==> config.mk <==
export PLATFORM = ihp-sg13g2
export DESIGN_NAME = fpu_wb_arbiter
export DESIGN_NICKNAME = d
export VERILOG_FILES = /design/src/rtl/fpu_wb_arbiter.sv
export SDC_FILE = /design/constraint.sdc
export NUM_CORES = 1
export LEC_CHECK = 0
export ABC_AREA = 0
export ABC_CLOCK_PERIOD_IN_PS = 5000
export BUFFER_PORTS_ARGS = -buffer_cell sg13g2_buf_2
export CAP_MARGIN = 20
export CORE_MARGIN = 20
export CORE_UTILIZATION = 44
export CTS_BUF_LIST = sg13g2_buf_16
export DETAILED_ROUTE_END_ITERATION = 10
export PLACE_DENSITY = 0.67
export SETUP_SLACK_MARGIN = 0.1
export SYNTH_ARGS = -nofsm -noshare
export SYNTH_HDL_FRONTEND = slang
export SYNTH_SLANG_ARGS = --single-unit
==> constraint.sdc <==
create_clock -name clk -period 5 [get_ports clk]
set_input_delay 1 -clock clk [delete_from_list [all_inputs] [get_ports clk]]
set_output_delay 1 -clock clk [all_outputs]
set_load 0.005 [all_outputs]
==> src/rtl/fpu_wb_arbiter.sv <==
// ---------------------------------------------------------------------------
// fpu_wb_arbiter
//
// Write-back arbiter for the FPU pipeline's single register-file write port.
// Each result producer (add, multiply, divide, load, ...) hands over a
// destination register and a 32-bit result through a valid/ready handshake.
// The arbiter keeps one holding buffer per producer. Each cycle it grants the
// write port to at most one occupied buffer. The write-back outputs are
// registered, so they change on the rising edge and are stable for the
// register file's falling-edge write.
//
// Ports:
//   clk        single clock, all state updates on the rising edge
//   rst        asynchronous active-high reset
//   req_valid  per requester: a result is presented
//   req_rd     per requester: 5-bit destination, requester i in [5i+4:5i]
//   req_value  per requester: 32-bit result, requester i in [32i+31:32i]
//   req_ready  per requester: the holding buffer can accept this cycle
//   wb_write   register-file write enable (registered)
//   wb_rd      register-file destination index (registered)
//   wb_value   register-file write data (registered)
//   wb_gid     index of the requester being written back (registered)
//   busy       at least one holding buffer is occupied
//
// Build option:
//   WB_ARB_FIXED_PRIO_EN  when defined, round-robin is replaced by fixed
//                         priority: the lowest occupied index always wins and
//                         no rotating pointer exists. A busy low-index
//                         requester can starve higher ones, so this build is
//                         meant for debug and deterministic tracing only.
// ---------------------------------------------------------------------------
module fpu_wb_arbiter #(
   parameter int N_REQ = 4,
   parameter int GID_W = $clog2(N_REQ)
) (
   input  logic                  clk,
   input  logic                  rst,
   input  logic [N_REQ-1:0]      req_valid,
   input  logic [5*N_REQ-1:0]    req_rd,
   input  logic [32*N_REQ-1:0]   req_value,
   output logic [N_REQ-1:0]      req_ready,
   output logic                  wb_write,
   output logic [4:0]            wb_rd,
   output logic [31:0]           wb_value,
   output logic [GID_W-1:0]      wb_gid,
   output logic                  busy
);

   // Holding buffers, one per requester
   logic [N_REQ-1:0]  hold_valid_q;
   logic [N_REQ-1:0]  hold_valid_d;
   logic [4:0]        hold_rd_q    [N_REQ];
   logic [4:0]        hold_rd_d    [N_REQ];
   logic [31:0]       hold_value_q [N_REQ];
   logic [31:0]       hold_value_d [N_REQ];

   // Arbitration result for the current cycle
   logic [N_REQ-1:0]  grant;
   logic [N_REQ-1:0]  accept;
   logic              gnt_any;
   logic [GID_W-1:0]  gnt_idx;

   // Write-back output register
   logic              wb_write_q;
   logic              wb_write_d;
   logic [4:0]        wb_rd_q;
   logic [4:0]        wb_rd_d;
   logic [31:0]       wb_value_q;
   logic [31:0]       wb_value_d;
   logic [GID_W-1:0]  wb_gid_q;
   logic [GID_W-1:0]  wb_gid_d;

   // A buffer can take new data when it is empty, or when it is being
   // drained by this cycle's grant. This looks only at internal state, never
   // at req_valid, so no combinational path runs from valid to ready.
   assign req_ready = ~hold_valid_q | grant;
   assign accept    = req_valid & req_ready;
   assign busy      = |hold_valid_q;

`ifdef WB_ARB_FIXED_PRIO_EN

   // Fixed priority: scan from index 0 upward and grant the first occupied
   // buffer. No pointer is kept, so the winner depends only on which buffers
   // are occupied.
   always_comb begin
      gnt_any = 1'b0;
      gnt_idx = '0;
      grant   = '0;
      for (int k = 0; k < N_REQ; k++) begin
         if (!gnt_any && hold_valid_q[k]) begin
            gnt_any = 1'b1;
            gnt_idx = GID_W'(k);
         end
      end
      if (gnt_any) begin
         grant[gnt_idx] = 1'b1;
      end
   end

`else

   logic [GID_W-1:0]  ptr_q;
   logic [GID_W-1:0]  ptr_d;
   int                search_pos;
   logic [GID_W-1:0]  search_idx;

   // Round-robin: start the scan at ptr and walk toward higher indices,
   // wrapping after N_REQ-1. The first occupied buffer met is granted.
   // The modulo keeps the index legal when N_REQ is not a power of two.
   always_comb begin
      gnt_any    = 1'b0;
      gnt_idx    = '0;
      grant      = '0;
      search_pos = 0;
      search_idx = '0;
      for (int k = 0; k < N_REQ; k++) begin
         search_pos = (int'(ptr_q) + k) % N_REQ;
         search_idx = GID_W'(search_pos);
         if (!gnt_any && hold_valid_q[search_idx]) begin
            gnt_any = 1'b1;
            gnt_idx = search_idx;
         end
      end
      if (gnt_any) begin
         grant[gnt_idx] = 1'b1;
      end
   end

   // The pointer moves to the slot just past the winner, so the winner
   // becomes lowest priority next cycle. With nothing granted it holds.
   always_comb begin
      ptr_d = ptr_q;
      if (gnt_any) begin
         ptr_d = GID_W'((int'(gnt_idx) + 1) % N_REQ);
      end
   end

   // Pointer register
   always_ff @(posedge clk or posedge rst) begin
      if (rst) begin
         ptr_q <= '0;
      end else begin
         ptr_q <= ptr_d;
      end
   end

`endif

   // Next state of every holding buffer. An accept always loads new data and
   // marks the buffer full. This also covers the case where the buffer is
   // granted on the same edge, since the old data leaves through the
   // write-back register. A grant with no accept empties the buffer.
   // Otherwise the buffer holds, so a stalled requester's data stays put.
   always_comb begin
      hold_valid_d = hold_valid_q;
      for (int i = 0; i < N_REQ; i++) begin
         hold_rd_d[i]    = hold_rd_q[i];
         hold_value_d[i] = hold_value_q[i];
         if (accept[i]) begin
            hold_valid_d[i] = 1'b1;
            hold_rd_d[i]    = req_rd[5*i +: 5];
            hold_value_d[i] = req_value[32*i +: 32];
         end else if (grant[i]) begin
            hold_valid_d[i] = 1'b0;
         end
      end
   end

   // Holding buffer registers. Reset discards every buffered result.
   always_ff @(posedge clk or posedge rst) begin
      if (rst) begin
         hold_valid_q <= '0;
         for (int i = 0; i < N_REQ; i++) begin
            hold_rd_q[i]    <= '0;
            hold_value_q[i] <= '0;
         end
      end else begin
         hold_valid_q <= hold_valid_d;
         for (int i = 0; i < N_REQ; i++) begin
            hold_rd_q[i]    <= hold_rd_d[i];
            hold_value_q[i] <= hold_value_d[i];
         end
      end
   end

   // Write-back data. The enable follows the grant every cycle. The data
   // fields load only on a grant and otherwise keep their last values, so
   // the write port's data lines stay quiet while idle.
   always_comb begin
      wb_write_d = gnt_any;
      wb_rd_d    = wb_rd_q;
      wb_value_d = wb_value_q;
      wb_gid_d   = wb_gid_q;
      if (gnt_any) begin
         wb_rd_d    = hold_rd_q[gnt_idx];
         wb_value_d = hold_value_q[gnt_idx];
         wb_gid_d   = gnt_idx;
      end
   end

   // Write-back register. The asynchronous reset drops wb_write at once,
   // so the register file sees no write after reset is raised, even
   // partway through a cycle.
   always_ff @(posedge clk or posedge rst) begin
      if (rst) begin
         wb_write_q <= 1'b0;
         wb_rd_q    <= '0;
         wb_value_q <= '0;
         wb_gid_q   <= '0;
      end else begin
         wb_write_q <= wb_write_d;
         wb_rd_q    <= wb_rd_d;
         wb_value_q <= wb_value_d;
         wb_gid_q   <= wb_gid_d;
      end
   end

   assign wb_write = wb_write_q;
   assign wb_rd    = wb_rd_q;
   assign wb_value = wb_value_q;
   assign wb_gid   = wb_gid_q;

endmodule

==> run metrics, run 1 <==
Clk pin slew, worst setup/hold paths 0.02 ns; CP Max Fanout 8; clock sink count 194; number of routed nets with antenna violations 0; gr usage total 0.0888; Slew Limit Fails 0; Worst EP required 4.00 ns; RSZ-0062 raised after global routing no; hold_buf cts 0; total wire length 38400 µm; sequential fraction of the synthesis area 0.550; Routed Metal3 length 18600 µm; fillers 1984; global route total overflow 0; Initial Utilization 0.454; Layout area overhead 21.3%; CP startpoint ptr_q[1]$_DFFE_PP0P_; ANT cells 0; CP arrival 1.55 ns; Slowest-stage cell, CP a221oi_1; uppermost layer routed Metal4; row cnt 51; Nets 1244; fin crit share 0.511; endpoints failing setup 0; stages on the worst setup path 5; DRT Metal2 WL 19500 µm; drc violations 0; Fmax achieved 392 MHz; leading cell type in the layout, fill and taps excluded buf_2; Die Span Y 238 µm; total CTS buffers 49; placer congestion estimate 0.577; Yosys warnings 1; post-synthesis register bit count 194; Critical Path End Type output port; worst hold slack 0.300 ns; DR WL/cell 35.2 µm; vias in the first global route 7572; die area 0.0568 mm²; Port Buffers 198; Worst-Skew Late Latency 0.29 ns; pin count of the biggest net entering global routing 17; max-slew headroom at the worst pin 0.771; prevailing post-synth register cell dfrbpq_1; min cycle time layout 2.55 ns; Post-DP HPWL 30100 µm; max cap viols 0; leak pwr 1.24 µW; initial antenna violation count 0; Vias 6787; skew final 0.00429 ns; max-fanout violation count 1; Synthesized Nets 952; Worst R2R Path Depth 9; Worst Setup EP req_ready[1]; VDD IR max 3850 µV; Fin. Hold Viols 0; wire length on Metal4 319 µm; Pre-Repair DR Iteration Count 6; initial detailed-routing violation count 389; Startpoint Class flop; core footprint 0.0381 mm²; post-CTS setup buffer count 0; IO Count 199; slew at the pin with the worst max-slew slack 0.575 ns; first-pass GRT wire length 57200 µm; number of distinct library cells after synthesis 28; root buffer cell buf_16; commonest cells after routing, fill and taps aside 198 x buf_2, 194 x dfrbpq_1, 185 x mux2_1, 106 x buf_1, 98 x inv_1; outcome finished with violations; setup slack, reg-to-reg 2.73 ns; Crit Path Class reg2out; PD cells 378 mW/mm²; cells after synthesis 798; failing checks max-fanout violations; Tapcells 0; Die X 238 µm; post-DR vias/cell 6.23; Syn Std Cell Area 0.0173 mm²; share of cells above drive strength 1 0.237; crit path cell chain buf_1, a21o_1, a221oi_1, nand2b_2, buf_2; worst reg2reg startpoint ptr_q[1]$_DFFE_PP0P_; WP buf/inv 2; clock buffer depth 3; Mapped Avg Cell Area 21.7 µm²; Post-CTS Resized 0; FF-to-FF End hold_value_q[88]$_DFFE_PP0P_; Hold Path Class reg2reg; # H-tree levels 5; CTS tree done; slowest stage delay, CP 0.47 ns; setup total negative slack 0 ns; Crit path max-delay family compound AO/OA/AOI/OAI gates
[layout make-up]
type	instances	area, µm²	share of cell area
Inverter	97	530	0.0253
Timing Repair Buffer	304	2570	0.122
Multi-Input combinational cell	444	6150	0.293
Clock buffer	49	2220	0.106
Clock inverter	2	10.9	0.000519
Sequential cell	194	9500	0.453
[flip-flops by register name, indices dropped and copies added, names as in the netlist]
register and cells:
wb_rd 5, hold_value_q 128, hold_valid_q 4, ptr_q 2
wb_write 1, wb_value 32, wb_gid 2, hold_rd_q 20
[cell usage after synthesis (all sizes together) (5+ instances only)]
library cell	instances	area (µm²)
buf	63	1110
o21ai	70	635
a21oi	34	308
inv	97	530
mux2	185	3360
nand2b	5	56.2
or4	44	639
nand2	8	65.3
nor2	41	305
dfrbpq	194	9500
a221oi	42	610
[worst min-delay path by stage]
stage,from,to,depth (start not counted)
floorplan,wb_gid[1]$_DFFE_PP0P_,wb_gid[1]$_DFFE_PP0P_,2
global placement,wb_gid[1]$_DFFE_PP0P_,wb_gid[1]$_DFFE_PP0P_,2
detailed placement,wb_gid[1]$_DFFE_PP0P_,wb_gid[1]$_DFFE_PP0P_,2
CTS,wb_gid[1]$_DFFE_PP0P_,wb_gid[1]$_DFFE_PP0P_,2
global route,wb_gid[0]$_DFFE_PP0P_,wb_gid[0]$_DFFE_PP0P_,1
finish,wb_gid[1]$_DFFE_PP0P_,wb_gid[1]$_DFFE_PP0P_,2
[tightest hold or removal path: stages (launching register included)]
cell and delay, ns:
dfrbpq_1 0.18, nand2_1 0.04, o21ai_1 0.05
[power by group]
group          internal [µW]  switching (µW)
Clock                   1420             565
Sequential              3250             298
Combinational           1290            1100
Total                   5960            1970
[kinds of logic (layout without fill, tap and decap cells)]
family | Yosys count | in the layout | share of synthesized area
simple gates | 109 | 109 | 0.0686
flops | 194 | 194 | 0.550
buf+inv | 160 | 452 | 0.0948
mux | 185 | 185 | 0.194
compound gates | 150 | 150 | 0.0929
[metrics by stage]
step                      setup slack, ns  cell area, µm²  std cells   util  power (µW)
after floorplan                     0.502           17300        798      -        5500
after global placement               2.47           18700       1039  0.492        5900
after detailed placement             2.38           18700       1039  0.492        5930
after CTS                            2.38           21000       1090  0.550        7940
after global routing                 2.28           21000       1090  0.550        8280
final                                2.45           21000       1090  0.550        7920
[routing by layer]
| metal | vias up | track usage |
|---|---|---|
| Metal1 | 3553 | - |
| Metal4 | 0 | 0 |
| Metal2 | 3177 | 0.206 |
| Metal3 | 57 | 0.154 |
| Metal5 | - | 0 |
No activity file was read; power rests on OpenSTA's default activity.
==> run 2: changes to the inputs <==
--- a/config.mk
+++ b/config.mk
@@ -6,7 +6,7 @@
 export NUM_CORES = 1
 export LEC_CHECK = 0
 export ABC_AREA = 0
-export ABC_CLOCK_PERIOD_IN_PS = 5000
+export ABC_CLOCK_PERIOD_IN_PS = 2570
 export BUFFER_PORTS_ARGS = -buffer_cell sg13g2_buf_2
 export CAP_MARGIN = 20
 export CORE_MARGIN = 20
==> constraint.sdc (replaced) <==
create_clock -name clk -period 2.57 [get_ports clk]
set_input_delay 0.514 -clock clk [delete_from_list [all_inputs] [get_ports clk]]
set_output_delay 0.514 -clock clk [all_outputs]
set_load 0.005 [all_outputs]
==> run metrics, run 2 (same netlist as run 1, synthesis figures left out) <==
drc violations 0; final instance area 0.0210 mm²; Worst Hold Launch wb_gid[1]$_DFFE_PP0P_; slew at the pin with the worst max-slew slack 0.798 ns; max-fanout violation count 1; Initial Utilization 0.454; CTS tree done; Slew Limit Fails 0; Port Buffers 198; Routed Metal3 length 18200 µm; die area 0.0568 mm²; initial detailed-routing violation count 355; hold_buf cts 0; endpoints failing setup 0; IO Count 199; DRT Metal2 WL 19600 µm; outcome finished with violations; root buffer cell buf_16; worst reg2reg startpoint ptr_q[1]$_DFFE_PP0P_; Die Span Y 238 µm; share of cells above drive strength 1 0.243; failing checks max-fanout violations; placer congestion estimate 0.575; commonest cells after routing, fill and taps aside 204 x buf_2, 194 x dfrbpq_1, 185 x mux2_1, 105 x buf_1, 97 x inv_1; CP arrival 2.13 ns; pin count of the biggest net entering global routing 17; Vias 6871; crit path cell chain buf_1, nand2_1, nor3_1, or3_1, o21ai_1, buf_4, mux2_1; post-DR vias/cell 6.27; skew final 0.00710 ns; Die X 238 µm; clock buffer depth 3; max-slew headroom at the worst pin 0.682; number of routed nets with antenna violations 0; Post-CTS Resized 0; global route total overflow 0; Slowest-stage cell, CP o21ai_1; Nets 1250; slowest stage delay, CP 0.65 ns; max cap viols 0; RSZ-0062 raised after global routing no; initial antenna violation count 0; PD cells 732 mW/mm²; Worst-Skew Late Latency 0.29 ns; ANT cells 0; core footprint 0.0381 mm²; worst hold slack 0.300 ns; wire length on Metal4 335 µm; Non-Filler Instances 1096; setup total negative slack 0 ns; Clk pin slew, worst setup/hold paths 0.02 ns; CP startpoint ptr_q[1]$_DFFE_PP0P_; clock sink count 194; Layout area overhead 21.7%; first-pass GRT wire length 57000 µm; vias in the first global route 7589; Tapcells 0; Fin. Hold Viols 0; Worst EP required 2.74 ns; # H-tree levels 5; total CTS buffers 49; leading cell type in the layout, fill and taps excluded buf_2; Critical Path End Type flop; post-CTS setup buffer count 0; Startpoint Class flop; Crit Path Class reg2reg; CP Max Fanout 8; Placed Cells 1045; Pre-Repair DR Iteration Count 4; Area after DPL 0.0188 mm²; total wire length 38200 µm; row cnt 51; fin crit share 0.764; Core Util, Final 0.552; DR WL/cell 34.8 µm; VDD IR max 10100 µV; gr usage total 0.0887; Fmax achieved 509 MHz; leak pwr 1.24 µW; Post-DP HPWL 30300 µm; min cycle time layout 1.96 ns; max reg flops 128; Hold Path Class reg2reg; Largest Register hold_value_q
-- run 2: worst max-delay path, delay by kind of cell (launching register included) --
family          cells  cell delay (ns)
simple gates        3             0.35
buf+inv             2             0.45
mux                 1             0.18
flops               1             0.21
compound gates      1             0.65
-- run 2: path summary, 6_finish.rpt --
kind / end / slack (ns) / cells after the start
setup / recovery: hold_value_q[125]$_DFFE_PP0P_ / 0.61 / 7
hold / removal: wb_gid[1]$_DFFE_PP0P_ / 0.30 / 2
setup reg to reg: hold_value_q[125]$_DFFE_PP0P_ / 0.61 / 7
hold reg to reg: wb_gid[1]$_DFFE_PP0P_ / 0.30 / 2
max in group asynchronous: hold_value_q[67]$_DFFE_PP0P_ / 1.30 / 5
min in group asynchronous: hold_value_q[88]$_DFFE_PP0P_ / 0.65 / 3
-- run 2: layout make-up --
cell class | count | area (µm²)
Clock buffer | 49 | 2220
Clock inverter | 2 | 10.9
Sequential cell | 194 | 9500
Multi-Input combinational cell | 444 | 6150
Fill cell | 1988 | 17100
Timing Repair Buffer | 310 | 2630
Inverter | 97 | 532
-- run 2: where the power goes --
| part | switching [µW] | internal (µW) | total (µW) |
|---|---|---|---|
| Sequential | 592 | 6310 | 6910 |
| Clock | 1080 | 2760 | 3850 |
| Combinational | 2110 | 2540 | 4650 |
-- run 2: metrics by stage --
stage	total power, µW	setup WS (ns)
after global routing	16100	0.458
after detailed placement	11600	0.613
final	15400	0.606
after CTS	15500	0.627
after floorplan	10700	0.177
after global placement	11500	0.646
-- run 2: per-layer routing --
layer | vias up | GRT usage | share of wire
Metal2 | 3203 | 0.208 | 0.51
Metal5 | - | 0 | 0
Metal1 | 3579 | - | -
Metal4 | 0 | 0 | 0.0088
Metal3 | 89 | 0.152 | 0.48
==> run 3: changes to the inputs <==
--- a/config.mk
+++ b/config.mk
@@ -5,15 +5,15 @@
 export SDC_FILE = /design/constraint.sdc
 export NUM_CORES = 1
 export LEC_CHECK = 0
-export ABC_AREA = 0
-export ABC_CLOCK_PERIOD_IN_PS = 2570
+export ABC_AREA = 1
+export ABC_CLOCK_PERIOD_IN_PS = 1600
 export BUFFER_PORTS_ARGS = -buffer_cell sg13g2_buf_2
 export CAP_MARGIN = 20
 export CORE_MARGIN = 20
 export CORE_UTILIZATION = 44
 export CTS_BUF_LIST = sg13g2_buf_16
 export DETAILED_ROUTE_END_ITERATION = 10
-export PLACE_DENSITY = 0.67
+export PLACE_DENSITY = 0.7
 export SETUP_SLACK_MARGIN = 0.1
 export SYNTH_ARGS = -nofsm -noshare
 export SYNTH_HDL_FRONTEND = slang
==> constraint.sdc (replaced) <==
create_clock -name clk -period 1.6 [get_ports clk]
set_input_delay 0.32 -clock clk [delete_from_list [all_inputs] [get_ports clk]]
set_output_delay 0.32 -clock clk [all_outputs]
set_load 0.005 [all_outputs]
==> run metrics, run 3 <==
vias in the first global route 8781; Fin. Hold Viols 0; row cnt 51; most numerous cell in the Yosys netlist nand2_1; fin crit share 1.23; area taken by multi-input logic gates 0.00593 mm²; share of cells above drive strength 1 0.286; drc violations 0; total wire length 42800 µm; Worst-Skew Late Latency 0.29 ns; max-slew headroom at the worst pin 0.904; max cap viols 0; initial antenna violation count 0; Tapcells 0; flip-flop and latch area 0.00951 mm²; area leader, netlist dfrbpq_1; DR WL/cell 27.9 µm; Critical Path End Type output port; largest cells by area after synthesis dfrbpq_1 57%, nand2_1 10%, o21ai_1 7.9%; Mapped Avg Cell Area 15.1 µm²; hold_buf cts 0; post-synth top area share 0.565; fillers 1771; global route total overflow 0; CP Max Fanout 5; failing checks max-fanout violations, negative setup slack; Fmax achieved 507 MHz; Clk pin slew, worst setup/hold paths 0.02 ns; min cycle time layout 1.97 ns; skew final 0.00534 ns; Port Buffers 198; Die X 235 µm; total CTS buffers 49; clock buffer depth 3; most used cell, CP buf_2; core footprint 0.0376 mm²; Post-DP HPWL 31500 µm; Worst EP required 1.28 ns; Yosys warnings 1; post-DR vias/cell 5.69; commonest cells after routing, fill and taps aside 226 x buf_2, 216 x nand2_1, 191 x dfrbpq_1, 157 x inv_1, 146 x o21ai_1; cells after synthesis 1110; clock sink count 194; # H-tree levels 5; CTS tree done; Nets 1687; Die Span Y 235 µm; Synthesized Nets 1264; sequential fraction of the synthesis area 0.565; Initial Utilization 0.447; die area 0.0554 mm²; Layout area overhead 44.1%; placer congestion estimate 0.538; post-synthesis register bit count 194; number of routed nets with antenna violations 0; root buffer cell buf_16; slowest stage delay, CP 0.21 ns; Pre-Repair DR Iteration Count 5; Vias 8720; endpoints failing setup 188; leading cell type in the layout, fill and taps excluded buf_2; max reg flops 128; initial detailed-routing violation count 429; first-pass GRT wire length 61000 µm; ANT cells 0; gr usage total 0.0957; Slew Limit Fails 0; RSZ-0062 raised after global routing yes; prevailing post-synth register cell dfrbpq_1; crit path cell chain buf_2, xor2_1, nor2_1, nor2_2, nand3_1, nand3_1, buf_1, nand2_2, nand2_2, buf_2, buf_2; max-fanout violation count 1; IO Count 199; Syn Std Cell Area 0.0168 mm²; final worst setup slack -0.372 ns; Post-synth top cells 239 x nand2_1, 194 x dfrbpq_1, 157 x inv_1, 146 x o21ai_1, 109 x nand3_1; Slowest-stage cell, CP dfrbpq_2; pin count of the biggest net entering global routing 17; Core Util, Final 0.645; Hold Path Class in2reg; Crit Path Class reg2out; number of distinct library cells after synthesis 22; Startpoint Class flop; outcome finished with violations; CP arrival 1.65 ns; slew at the pin with the worst max-slew slack 0.242 ns; Largest Register hold_value_q
[run 3: cells by family (layout without fill, tap and decap cells)]
group,after synthesis,after routing,synth area share
AND/OR/NAND/NOR,516,516,0.247
XOR/XNOR,2,2,0.00173
AO/OA/AOI/OAI,173,173,0.0938
buffers and inverters,225,648,0.0924
flip-flops,194,194,0.565
[run 3: repair_timing]
action | CTS | global route
gates resized for setup | 54 | 137
setup buffers | 26 | 31
endpoints found under the setup margin | 191 | 196
hold endpoints to repair | 0 | 0
pin swaps | 10 | 67
[run 3: final cells by class]
cell class | count | share of cell area
multi-input cells | 691 | 0.245
clock buffers | 49 | 0.0917
clock inverters | 2 | 0.000449
flip-flops and latches | 194 | 0.392
inverters | 160 | 0.0366
repair buffers | 437 | 0.234
[run 3: through the flow]
step	std cells	setup TNS (ns)	area [µm²]	hold slack, ns	worst slack (ns)
2_1_floorplan	1110	0	16800	0.265	0.153
3_3_place_gp	1425	-0.207	20000	0.275	-0.0375
3_5_place_dp	1425	-5.83	20000	0.280	-0.115
4_1_cts	1502	-3.96	22700	0.176	-0.220
5_1_grt	1533	-46.17	24200	0.173	-0.464
6_report	1533	-29.75	24200	0.201	-0.372
[run 3: worst max-delay path: cells and delay by family, from the launching register on]
| family | cells | cell delay (ns) |
|---|---|---|
| simple gates | 6 | 0.59 |
| buf+inv | 4 | 0.40 |
| flops | 1 | 0.21 |
| xor+xnor | 1 | 0.17 |
[run 3: layer usage]
metal / GRT usage / vias to the layer above / wire length [µm]
Metal5: 0 / - / 39
Metal4: 0.00111 / 5 / 1750
Metal3: 0.159 / 225 / 18900
Metal2: 0.230 / 4012 / 22200
Metal1: - / 4478 / -
[run 3: final timing paths]
path                                                from  slack (ns)  cells after the start                       endpoint
setup / recovery                    ptr_q[0]$_DFFE_PP0P_       -0.37                     11                   req_ready[2]
hold / removal                             req_value[14]        0.20                      3  hold_value_q[110]$_DFFE_PP0P_
setup reg to reg                    ptr_q[0]$_DFFE_PP0P_       -0.35                     16   hold_value_q[61]$_DFFE_PP0P_
hold reg to reg            hold_value_q[101]$_DFFE_PP0P_        0.28                      2  hold_value_q[101]$_DFFE_PP0P_
max in group asynchronous                            rst        0.78                      4   hold_value_q[89]$_DFFE_PP0P_
min in group asynchronous                            rst        0.44                      3        wb_value[6]$_DFFE_PP0P_
Power of run 3 is not shown: default switching activity piles up to over one toggle a cycle in this logic, so the estimate is an artifact.
